`src/rtl/axi_lite_regfile.sv`:
```
`default_nettype none
// ============================================================================
// Module   : axi_lite_regfile
// Purpose  : AXI-Lite slave register bank. Holds NUM_REGS software-visible
//            words, exports them in parallel to downstream logic and pulses a
//            per-register strobe on every committed write. Write and read
//            channels run independently; AW and W may arrive in any order.
// Ports    : clk, rst_n (async, active low)
//            aw_addr/aw_valid/aw_ready         - write address channel
//            w_data/w_strb/w_valid/w_ready     - write data channel
//            b_resp/b_valid/b_ready            - write response channel
//            ar_addr/ar_valid/ar_ready         - read address channel
//            r_data/r_resp/r_valid/r_ready     - read data channel
//            reg_out    - flat register contents, reg i at [i*DATA_WIDTH +: DATA_WIDTH]
//            reg_wr_stb - one-cycle pulse per committed write to reg i
// Options  : AXIL_REGFILE_DECERR_EN - out-of-range accesses answer DECERR
//            (2'b11) instead of OKAY.
// Revision : 1.0 - initial release
// ============================================================================
module axi_lite_regfile #(
    parameter int ADDR_WIDTH = 32,
    parameter int DATA_WIDTH = 32,
    parameter int NUM_REGS   = 16
) (
    input  logic                           clk,
    input  logic                           rst_n,
    input  logic [ADDR_WIDTH-1:0]          aw_addr,
    input  logic                           aw_valid,
    output logic                           aw_ready,
    input  logic [DATA_WIDTH-1:0]          w_data,
    input  logic [DATA_WIDTH/8-1:0]        w_strb,
    input  logic                           w_valid,
    output logic                           w_ready,
    output logic [1:0]                     b_resp,
    output logic                           b_valid,
    input  logic                           b_ready,
    input  logic [ADDR_WIDTH-1:0]          ar_addr,
    input  logic                           ar_valid,
    output logic                           ar_ready,
    output logic [DATA_WIDTH-1:0]          r_data,
    output logic [1:0]                     r_resp,
    output logic                           r_valid,
    input  logic                           r_ready,
    output logic [NUM_REGS*DATA_WIDTH-1:0] reg_out,
    output logic [NUM_REGS-1:0]            reg_wr_stb
);

    localparam int         c_STRB_W    = DATA_WIDTH / 8;
    localparam int         c_OFF_BITS  = $clog2(c_STRB_W);
    localparam logic [1:0] c_RESP_OKAY = 2'b00;
`ifdef AXIL_REGFILE_DECERR_EN
    localparam logic [1:0] c_RESP_OOR  = 2'b11;
`else
    localparam logic [1:0] c_RESP_OOR  = 2'b00;
`endif

    localparam logic [0:0] c_W_IDLE = 1'b0;
    localparam logic [0:0] c_W_RESP = 1'b1;
    localparam logic [0:0] c_R_IDLE = 1'b0;
    localparam logic [0:0] c_R_RESP = 1'b1;

    // ------------------------------------------------------------------------
    // State
    // ------------------------------------------------------------------------
    logic [0:0]            r_wstate;
    logic [0:0]            r_rstate;
    logic                  r_aw_held;
    logic                  r_w_held;
    logic [ADDR_WIDTH-1:0] r_aw_addr;
    logic [DATA_WIDTH-1:0] r_w_data;
    logic [c_STRB_W-1:0]   r_w_strb;
    logic [1:0]            r_b_resp;
    logic [DATA_WIDTH-1:0] r_r_data;
    logic [1:0]            r_r_resp;
    logic [NUM_REGS-1:0]   r_wr_stb;
    logic [DATA_WIDTH-1:0] r_regs [NUM_REGS];

    // ------------------------------------------------------------------------
    // Combinational decode
    // ------------------------------------------------------------------------
    logic [0:0]            w_wstate_nxt;
    logic [0:0]            w_rstate_nxt;
    logic                  w_aw_hs;
    logic                  w_w_hs;
    logic                  w_ar_hs;
    logic                  w_commit;
    logic [ADDR_WIDTH-1:0] w_wr_addr;
    logic [DATA_WIDTH-1:0] w_wr_data;
    logic [c_STRB_W-1:0]   w_wr_strb;
    logic [ADDR_WIDTH-1:0] w_wr_word;
    logic [ADDR_WIDTH-1:0] w_rd_word;
    logic                  w_wr_in_range;
    logic                  w_rd_in_range;
    logic [NUM_REGS-1:0]   w_wr_sel;
    logic [DATA_WIDTH-1:0] w_rd_val;

    // Ready signals depend on registered state only.
    assign aw_ready = (r_wstate == c_W_IDLE) && !r_aw_held;
    assign w_ready  = (r_wstate == c_W_IDLE) && !r_w_held;
    assign ar_ready = (r_rstate == c_R_IDLE);

    assign b_valid  = (r_wstate == c_W_RESP);
    assign r_valid  = (r_rstate == c_R_RESP);
    assign b_resp   = r_b_resp;
    assign r_data   = r_r_data;
    assign r_resp   = r_r_resp;
    assign reg_wr_stb = r_wr_stb;

    assign w_aw_hs = aw_valid && aw_ready;
    assign w_w_hs  = w_valid && w_ready;
    assign w_ar_hs = ar_valid && ar_ready;

    // Commit when both halves are available, whether held from an earlier
    // handshake or handshaking right now.
    assign w_commit = (r_wstate == c_W_IDLE) && (r_aw_held || w_aw_hs) && (r_w_held || w_w_hs);

    assign w_wr_addr = r_aw_held ? r_aw_addr : aw_addr;
    assign w_wr_data = r_w_held  ? r_w_data  : w_data;
    assign w_wr_strb = r_w_held  ? r_w_strb  : w_strb;

    // Word index over the full address width: any set high bit makes the
    // index exceed NUM_REGS, so a single compare covers the range check.
    assign w_wr_word     = w_wr_addr >> c_OFF_BITS;
    assign w_rd_word     = ar_addr >> c_OFF_BITS;
    assign w_wr_in_range = (w_wr_word < ADDR_WIDTH'(NUM_REGS));
    assign w_rd_in_range = (w_rd_word < ADDR_WIDTH'(NUM_REGS));

    // One-hot write select and read mux; an out-of-range index matches no
    // register, so writes are dropped and reads yield zero.
    always_comb begin
        w_wr_sel = '0;
        w_rd_val = '0;
        for (int i = 0; i < NUM_REGS; i++) begin
            if (w_commit && (w_wr_word == ADDR_WIDTH'(i))) begin
                w_wr_sel[i] = 1'b1;
            end
            if (w_rd_word == ADDR_WIDTH'(i)) begin
                w_rd_val = r_regs[i];
            end
        end
    end

    // ------------------------------------------------------------------------
    // Write FSM
    // ------------------------------------------------------------------------
    always_comb begin
        w_wstate_nxt = r_wstate;
        case (r_wstate)
            c_W_IDLE: if (w_commit) w_wstate_nxt = c_W_RESP;
            c_W_RESP: if (b_ready)  w_wstate_nxt = c_W_IDLE;
        endcase
    end

    always_ff @(posedge clk or negedge rst_n) begin
        if (!rst_n) begin
            r_wstate <= c_W_IDLE;
        end else begin
            r_wstate <= w_wstate_nxt;
        end
    end

    always_ff @(posedge clk or negedge rst_n) begin
        if (!rst_n) begin
            r_aw_held <= 1'b0;
            r_w_held  <= 1'b0;
            r_aw_addr <= '0;
            r_w_data  <= '0;
            r_w_strb  <= '0;
            r_b_resp  <= c_RESP_OKAY;
            r_wr_stb  <= '0;
        end else begin
            // The select is only non-zero on the commit edge, so the strobe
            // lasts exactly one cycle.
            r_wr_stb <= w_wr_sel;
            if (w_commit) begin
                r_aw_held <= 1'b0;
                r_w_held  <= 1'b0;
                r_b_resp  <= w_wr_in_range ? c_RESP_OKAY : c_RESP_OOR;
            end else begin
                if (w_aw_hs) begin
                    r_aw_held <= 1'b1;
                    r_aw_addr <= aw_addr;
                end
                if (w_w_hs) begin
                    r_w_held <= 1'b1;
                    r_w_data <= w_data;
                    r_w_strb <= w_strb;
                end
            end
        end
    end

    // Register bank with per-lane byte enables.
    always_ff @(posedge clk or negedge rst_n) begin
        if (!rst_n) begin
            for (int i = 0; i < NUM_REGS; i++) begin
                r_regs[i] <= '0;
            end
        end else begin
            for (int i = 0; i < NUM_REGS; i++) begin
                if (w_wr_sel[i]) begin
                    for (int k = 0; k < c_STRB_W; k++) begin
                        if (w_wr_strb[k]) begin
                            r_regs[i][k*8 +: 8] <= w_wr_data[k*8 +: 8];
                        end
                    end
                end
            end
        end
    end

    // ------------------------------------------------------------------------
    // Read FSM
    // ------------------------------------------------------------------------
    always_comb begin
        w_rstate_nxt = r_rstate;
        case (r_rstate)
            c_R_IDLE: if (w_ar_hs) w_rstate_nxt = c_R_RESP;
            c_R_RESP: if (r_ready) w_rstate_nxt = c_R_IDLE;
        endcase
    end

    always_ff @(posedge clk or negedge rst_n) begin
        if (!rst_n) begin
            r_rstate <= c_R_IDLE;
        end else begin
            r_rstate <= w_rstate_nxt;
        end
    end

    // Payload is captured only on the AR handshake, which samples the
    // pre-edge register value even if a write commits on the same edge.
    always_ff @(posedge clk or negedge rst_n) begin
        if (!rst_n) begin
            r_r_data <= '0;
            r_r_resp <= c_RESP_OKAY;
        end else if (w_ar_hs) begin
            r_r_data <= w_rd_val;
            r_r_resp <= w_rd_in_range ? c_RESP_OKAY : c_RESP_OOR;
        end
    end

    // ------------------------------------------------------------------------
    // Parallel export
    // ------------------------------------------------------------------------
    generate
        for (genvar gi = 0; gi < NUM_REGS; gi++) begin : g_reg_out
            assign reg_out[gi*DATA_WIDTH +: DATA_WIDTH] = r_regs[gi];
        end
    endgenerate

endmodule
`default_nettype wire

```
`config.mk`:
```
export PLATFORM = ihp-sg13g2
export DESIGN_NAME = axi_lite_regfile
export DESIGN_NICKNAME = d
export VERILOG_FILES = /design/src/rtl/axi_lite_regfile.sv
export SDC_FILE = /design/constraint.sdc
export NUM_CORES = 1
export LEC_CHECK = 0
export BUFFER_PORTS_ARGS = -buffer_cell sg13g2_buf_2
export CAP_MARGIN = 0
export CORE_ASPECT_RATIO = 1.4
export CORE_MARGIN = 25
export CORE_UTILIZATION = 56
export DETAILED_ROUTE_END_ITERATION = 10
export PLACE_DENSITY = 0.83
export SETUP_SLACK_MARGIN = 0.1
export SLEW_MARGIN = 20
export SYNTH_ARGS = -nofsm -noshare
export SYNTH_HDL_FRONTEND = slang
export SYNTH_SLANG_ARGS = --single-unit
```
`constraint.sdc`:
```
create_clock -name clk -period 1.7 [get_ports clk]
set_input_delay 0 -clock clk [delete_from_list [all_inputs] [get_ports clk]]
set_output_delay 0 -clock clk [all_outputs]
set_load 0.01 [all_outputs]
```
==> results by group, run 1 <==
Run status
  – Status: finished, violations left
  – Violated checks: max-fanout violations, negative setup slack

Route
  – Vias per cell: 7.80
  – Post-route ant nets: 0
  – Wirelength per Cell: 55.3 um
  – DRC Markers: 0
  – Vias: 28000
  – DRT Pass-1 Iters: 5
  – Initial DRC count: 2852
  – DRT Wirelength: 198000 um

Placement
  – HPWL after DPL: 152000 um
  – IO Port Bufs: 667
  – RePlAce Congestion: 0.637

Timing
  – Fmax: 531 MHz
  – Rel. slew slack: 83.5%
  – Measured slew at the worst slew-check pin: 0.415 ns
  – Final Hold Fails: 0
  – Final setup vio count: 486
  – RSZ-0062 raised after global routing: true
  – Post-route minimum period: 1.88 ns
  – Max-fanout violation count: 1
  – Tcrit/Tclk final: 111%
  – Slew Viols, Final: 0
  – Final setup margin: -0.182 ns
  – Clock Skew: 0.0111 ns

Pwr
  – Pwr per Cell Area: 564 mW/mm^2
  – Internal Power: 31.6 mW
  – Combinational power share: 12.1%
  – Sw power: 8.00 mW
  – Switch share: 20.2%
  – Clock share of power: 32.3%
  – Peak supply drop: 16.5 mV
  – PnR Total Power: 39.6 mW
  – Proportion of power drawn by flip-flops and latches: 55.6%
  – Leak: 2340 nW

Critical path
  – CP required: 1.91 ns
  – Max incr delay on CP: 0.37 ns
  – Crit-path cells: dlygate4sd3_1, buf_2, nor4_1, nand4_1, nand2_1, buf_8, nand4_1, buf_8, nor2_2, buf_2, mux2_1
  – Max stage delay cell, worst path: dlygate4sd3_1
  – Worst path arrival time: 2.09 ns
  – CP Launch Type: input pin
  – Setup CP Type: in2reg
  – Worst-path maximum fanout: 8
  – Setup crit end kind: flop

Finish
  – Area delta synth->final: 27.7%
  – Final core occ: 72.5%
  – Proportion of layout cells with a drive suffix above 1: 31.2%
  – N_diodes: 0
  – Register area: 0.0309 mm^2
  – Footprint of the multi-input gates: 0.0211 mm^2
  – Nets: 3693
  – Fillers: 3691

Clock tree
  – Root buffer cell: buf_16
  – Clock-pin slew on the worst setup and hold paths: 0.03 ns
  – H-tree levels: 4
  – Clock latency on the worst-skew pair: 0.34 ns
  – Clock sinks: 630
  – CTS tree: done
  – CTS Buf Count: 96
  – Max Root-Sink Buffers: 3

Die
  – I/O pin cnt: 676
  – DIE HEIGHT: 421 um
  – Die ar.: 0.133 mm^2
  – Core ar.: 0.0970 mm^2
  – Initial Util: 56.8%
  – Tapcell count: 0
  – DIE WIDTH: 315 um
  – Row cnt: 97

Global route
  – Total grt overflow: 0
  – Largest net degree at the start of global routing: 17
  – Initial antenna violation count: 0
  – Vias in the first global route: 26700
  – First-pass GRT wire length: 266000 um
  – Overall routing resource usage: 18.7%

Hold path
  – Worst Hold Class: in2reg

Synth
  – Mean Syn Cell Area: 22.3 um^2
  – Ys Warns: 1
  – Unique masters post-synth: 33
  – Mapped Area: 0.0551 mm^2
  – Most used DFF post-synth: dfrbpq_1
  – Yosys reg bits: 630
  – Synth Instances: 2473
  – Seq/Total Area, Yosys: 56.1%

Flow run
  – MaxCap Viol Count: 0
layout make-up:
| type | instances | area share (%) |
|---|---|---|
| tie cells | 4 | 0.0413 |
| multi-input cells | 1484 | 30.0 |
| flip-flops and latches | 630 | 43.9 |
| clock inverters | 1 | 0.0103 |
| clock buffers | 97 | 6.26 |
| repair buffers | 1308 | 19.3 |
| inverters | 62 | 0.480 |
sequential cells by signal, indices dropped and copies added, names as in the netlist:
name / cells
r_aw_addr: 30
r_w_strb: 4
r_w_held: 1
r_data: 32
r_w_data: 32
r_valid: 1
b_valid: 1
reg_wr_stb: 16
r_aw_held: 1
reg_out: 512
cells in the mapped netlist, types with 42 or more instances:
master    count  area, um^2
mux2_1      670       12200
dfrbpq_1    630       30900
a22oi_1     150        1630
buf_1       131         951
nor2_1       98         711
buf_4        94        1360
nand2_1      77         559
buf_2        63         572
inv_1        62         337
a21oi_1      56         508
nor3_1       55         499
nand3_1      52         472
and4_1       44         639
nand4_1      43         468
nor4_1       42         457
timing repair:
item | CTS | global route
hold buffers | 71 | 0
pin swaps | 13 | 16
resized for setup | 86 | 51
endpoints found under the setup margin | 512 | 537
setup buffers | 7 | 9
hold endpoints to repair | 82 | 0
cell families after synthesis:
logic type	synth area share [%]
compound gates	5.28
buf+inv	6.24
other cells	0.0132
mux	22.9
flops	56.1
simple gates	9.51
through the flow:
stage / cell area (um^2) / setup TNS (ns) / std cells / hold WS [ns] / setup WS, ns
after floorplan: 55100 / 0 / 2476 / 0.0738 / 0.316
after global placement: 63900 / -1.36 / 3401 / 0.140 / -0.0677
after detailed placement: 63900 / -6.27 / 3401 / 0.139 / -0.165
after CTS: 70000 / 0 / 3577 / 0.0622 / 0.0142
after global routing: 70300 / -20.80 / 3586 / 0.0837 / -0.129
final: 70300 / -30.95 / 3586 / 0.118 / -0.182
placed cells by master (no fill, tap or decap), types with 17 or more instances in the layout:
cell	count
buf_16	97
o21ai_1	34
buf_1	325
buf_2	772
a221oi_1	18
nor4_2	17
nor2_2	65
nor3_2	18
a21oi_1	54
inv_1	62
and4_1	44
nor3_1	46
nand4_1	43
nor4_1	39
mux2_1	670
nand2_1	74
dlygate4sd3_1	71
and2_1	25
buf_8	112
and3_1	18
nor2_1	35
a22oi_1	150
dfrbpq_1	627
nand3_1	52
buf_4	28
worst max-delay path, delay by kind of cell:
kind / cells / cell delay [ns]
AND/OR/NAND/NOR: 5 / 1.01
multiplexers: 1 / 0.17
buffers and inverters: 5 / 0.90
power groups by stage:
stage	Sequential [mW]	Combinational (mW)	Clock [mW]
global route	22.1	5.02	13.1
finish	22.0	4.80	12.8
floorplan	22.0	2.48	0
global placement	22.1	4.11	0
detailed placement	22.1	4.27	0
CTS	22.0	4.52	12.6
path summary, 6_finish.rpt:
check | start | cells past startpoint | end | slack, ns
worst min-delay path | w_valid | 4 | r_w_held$_DFFE_PN0P_ | 0.12
worst max-delay path | aw_addr[8] | 11 | reg_out[280]$_DFFE_PN0P_ | -0.18
worst max register to register | r_aw_addr[14]$_DFFE_PN0P_ | 9 | reg_out[280]$_DFFE_PN0P_ | -0.10
max in group asynchronous | rst_n | 4 | reg_out[213]$_DFFE_PN0P_ | 0.83
worst min register to register | r_data[29]$_DFFE_PN0P_ | 2 | r_data[29]$_DFFE_PN0P_ | 0.30
min in group asynchronous | rst_n | 1 | r_w_strb[0]$_DFFE_PN0P_ | 0.13
routing by layer:
layer	vias to the layer above	wire, um	track usage (%)
Metal3	2333	88200	29.8
Metal4	155	22400	3.79
Metal2	13800	85900	42.7
Metal1	11700	-	-
Metal5	-	1820	0.273
No activity file was read; power rests on OpenSTA's default activity.
==> run 2: changes to the inputs <==
Settings changed: BUFFER_PORTS_ARGS -buffer_cell sg13g2_buf_2 to not set, CORE_UTILIZATION 56 to 60, DONT_BUFFER_PORTS set to 1, PLACE_DENSITY 0.83 to 0.8.
==> run 2 against run 1 <==
The run ends with negative hold slack, max-fanout violations, negative setup slack unresolved. Wire length fell by 3.9%. Sequential share of layout area rose by 4.3 points. Core utilization fell by 1.9 points. Design area fell by 8.8%. Sequential cell count did not move. Count of clock-buffer cells in the layout did not move. Worst hold slack got worse by 0.18 ns. Non-clock buffer count fell by 685. Clock skew rose by 0.0011 ns. Maximum frequency rose by 0.35%. Clock power barely moved. Total power fell by 0.36%. Critical path type is now reg2reg. Largest cell class unchanged. Highest routed layer unchanged.
==> results by group, run 2 (same netlist as run 1, synthesis figures left out) <==
Placement
  – IO Port Bufs: 0 (was 667)
  – RePlAce Congestion: 0.654 (was 0.637)
  – Place WS: -0.0521 ns (was -0.165 ns)
  – Cell count after placement: 2678 (was 3401)
  – HPWL after DPL: 140000 um (was 152000 um)

Timing
  – Post-route minimum period: 1.88 ns (about the same)
  – Setup_tns: -34.36 ns (was -30.95 ns)
  – Rel. slew slack: 77.3% (was 83.5%)
  – Final setup vio count: 466 (was 486)
  – Tcrit/Tclk final: 110% (was 111%)
  – Final setup margin: -0.176 ns (was -0.182 ns)
  – Measured slew at the worst slew-check pin: 0.569 ns (was 0.415 ns)
  – Fmax: 533 MHz (was 531 MHz)
  – Slew Viols, Final: 0 (unchanged)
  – Worst hold margin: -0.0629 ns (was 0.118 ns)
  – Clock Skew: 0.0122 ns (was 0.0111 ns)
  – Max-fanout violation count: 1 (unchanged)
  – RSZ-0062 raised after global routing: true (unchanged)
  – Final Hold Fails: 4 (was 0)

Die
  – DIE WIDTH: 306 um (was 315 um)
  – DIE HEIGHT: 408 um (was 421 um)
  – Row cnt: 94 (was 97)
  – I/O pin cnt: 676 (unchanged)
  – Initial Util: 60.7% (was 56.8%)
  – Die ar.: 0.125 mm^2 (was 0.133 mm^2)
  – Core ar.: 0.0907 mm^2 (was 0.0970 mm^2)
  – Tapcell count: 0 (unchanged)

Pwr
  – Peak supply drop: 9.63 mV (was 16.5 mV)
  – Switch share: 20.0% (was 20.2%)
  – Sw power: 7.88 mW (was 8.00 mW)
  – Proportion of power drawn by flip-flops and latches: 56.2% (was 55.6%)
  – Clock share of power: 32.4% (was 32.3%)
  – Pwr per Cell Area: 616 mW/mm^2 (was 564 mW/mm^2)
  – Leak: 2260 nW (was 2340 nW)
  – Internal Power: 31.6 mW (about the same)
  – Combinational power share: 11.4% (was 12.1%)

Finish
  – Max FFs per register: 512 (unchanged)
  – Register area: 0.0309 mm^2 (about the same)
  – Filler-free cell count of the finished design: 2901 (was 3586)
  – N_diodes: 0 (unchanged)
  – Proportion of layout cells with a drive suffix above 1: 14.6% (was 31.2%)
  – Footprint of the multi-input gates: 0.0211 mm^2 (unchanged)
  – Commonest non-fill, non-tap cell in the layout: mux2_1 (was buf_2)
  – Nets: 3008 (was 3693)
  – Most frequent cells in the layout: mux2_1, dfrbpq_1, buf_1, a22oi_1, buf_8 (was buf_2, mux2_1, dfrbpq_1, buf_1, a22oi_1)
  – Fillers: 3400 (was 3691)
  – Area delta synth->final: 16.4% (was 27.7%)

Clock tree
  – Clock sinks: 630 (unchanged)
  – Clock latency on the worst-skew pair: 0.34 ns (about the same)
  – H-tree levels: 4 (unchanged)
  – Max Root-Sink Buffers: 3 (unchanged)
  – Root buffer cell: buf_16 (unchanged)
  – CTS tree: done (unchanged)
  – Clock-pin slew on the worst setup and hold paths: 0.03 ns (about the same)
  – CTS Buf Count: 96 (unchanged)

Critical path
  – FF-to-FF setup slack: -0.18 ns (was -0.10 ns)
  – Setup CP Type: reg2reg (was in2reg)
  – Max incr delay on CP: 0.26 ns (was 0.37 ns)
  – Worst path arrival time: 2.09 ns (about the same)
  – Setup crit end kind: flop (unchanged)
  – Crit Reg-Reg Endpoint: reg_out[344]$_DFFE_PN0P_ (was reg_out[280]$_DFFE_PN0P_)
  – CP Launch Type: flop (was input pin)
  – CP required: 1.91 ns (about the same)
  – Most frequent CP cell: buf_8
  – Worst-path maximum fanout: 8 (unchanged)
  – R2R depth: 10 (was 9)
  – Reg2reg start: r_aw_held$_DFFE_PN0P_ (was r_aw_addr[14]$_DFFE_PN0P_)
  – Crit-path cells: nor4_2, nand4_1, o21ai_1, buf_8, nand4_1, buf_8, buf_8, nor2_2, buf_2, mux2_1 (was dlygate4sd3_1, buf_2, nor4_1, nand4_1, nand2_1, buf_8, nand4_1, buf_8, nor2_2, buf_2, mux2_1)
  – Max stage delay cell, worst path: nand4_1 (was dlygate4sd3_1)

Run status
  – Violated checks: negative hold slack, max-fanout violations, negative setup slack (was max-fanout violations, negative setup slack)
  – Status: finished, violations left (unchanged)

Hold path
  – Worst Hold Path Cells: 3 (was 4)
  – Worst Hold Class: in2reg (unchanged)
  – Hold endpoint: r_data[0]$_DFFE_PN0P_ (was r_w_held$_DFFE_PN0P_)
  – Worst min-delay path startpoint: ar_addr[3] (was w_valid)

Global route
  – Vias in the first global route: 23400 (was 26700)
  – Largest net degree at the start of global routing: 97 (was 17)
  – Overall routing resource usage: 19.0% (was 18.7%)
  – First-pass GRT wire length: 251000 um (was 266000 um)
  – Total grt overflow: 0 (unchanged)
  – Initial antenna violation count: 0 (unchanged)

Route
  – Vias per cell: 8.73 (was 7.80)
  – DRT Pass-1 Iters: 5 (unchanged)
  – Vias: 25300 (was 28000)
  – Wirelength per Cell: 65.7 um (was 55.3 um)
  – DRT Wirelength: 191000 um (was 198000 um)
  – Post-route ant nets: 0 (unchanged)
  – DRC Markers: 0 (unchanged)
  – Initial DRC count: 3093 (was 2852)

Flow run
  – MaxCap Viol Count: 0 (unchanged)
run 2: changes by cell type in the layout (fill, tap and decap cells not counted), moves of 3 or more:
cell,change
nand2_2,+5
nor3_1,+6
buf_2,-689
buf_8,-12
nand2_1,-5
buf_1,-4
dlygate4sd3_1,+16
nor3_2,-6
buf_4,+3
run 2: worst max path at each step:
stage / startpoint / to / slack [ns] / depth (start not counted)
after global routing: r_aw_held$_DFFE_PN0P_ / reg_out[456]$_DFFE_PN0P_ / -0.21 / 10
after global placement: ar_addr[26] / r_data[6]$_DFFE_PN0P_ / -0.04 / 9
after detailed placement: r_aw_held$_DFFE_PN0P_ / reg_out[330]$_DFFE_PN0P_ / -0.05 / 9
after floorplan: r_aw_held$_DFFE_PN0P_ / reg_out[136]$_DFFE_PN0P_ / 0.32 / 10
final: r_aw_held$_DFFE_PN0P_ / reg_out[344]$_DFFE_PN0P_ / -0.18 / 10
after CTS: r_aw_addr[23]$_DFFE_PN0P_ / reg_out[334]$_DFFE_PN0P_ / 0.06 / 9
run 2: layout make-up:
class | instances | share of cell area [%]
flip-flops and latches | 630 | 48.1
multi-input cells | 1484 | 32.9
repair buffers | 623 | 11.5
clock buffers | 97 | 6.86
inverters | 62 | 0.526
tie cells | 4 | 0.0453
clock inverters | 1 | 0.0113
run 2: worst max-delay path, delay by kind of cell (launching register included):
kind / cells / cell delay, ns
multiplexers: 1 / 0.17
flip-flops: 1 / 0.22
AO/OA/AOI/OAI: 1 / 0.13
AND/OR/NAND/NOR: 4 / 0.72
buffers and inverters: 4 / 0.51
run 2: per-layer routing:
metal   track usage [%]  up-vias  wire length [um]
Metal4             2.75       91             19500
Metal5            0.247        -              1370
Metal1                -    10300                 -
Metal3             30.6     2093             86200
Metal2             44.0    12800             83500
run 2: through the flow:
step / util [%] / area [um^2] / power, mW / hold slack (ns)
floorplan: - / 55100 / 24.5 / 0.0738
global placement: 63.2 / 57300 / 25.8 / 0.0762
detailed placement: 63.2 / 57300 / 26.0 / 0.0761
CTS: 70.1 / 63600 / 38.9 / 0.000623
global route: 70.7 / 64100 / 40.1 / 0.00439
finish: 70.7 / 64100 / 39.5 / -0.0629
run 2: timing repair:
action / CTS / global route
gates resized for setup: 69 / 60
setup endpoints to repair: 466 / 529
pin swaps: 18 / 22
hold buffers: 86 / 1
hold endpoints to repair: 223 / 1
setup buffers: 12 / 16
cloned: 0 / 0
run 2: power groups by stage:
| stage | registers (mW) | logic (mW) | clock network [mW] |
|---|---|---|---|
| after floorplan | 22.0 | 2.48 | 0 |
| after global placement | 22.2 | 3.59 | 0 |
| after detailed placement | 22.2 | 3.74 | 0 |
| after CTS | 22.1 | 4.18 | 12.6 |
| after global routing | 22.2 | 4.72 | 13.2 |
| final | 22.2 | 4.49 | 12.8 |
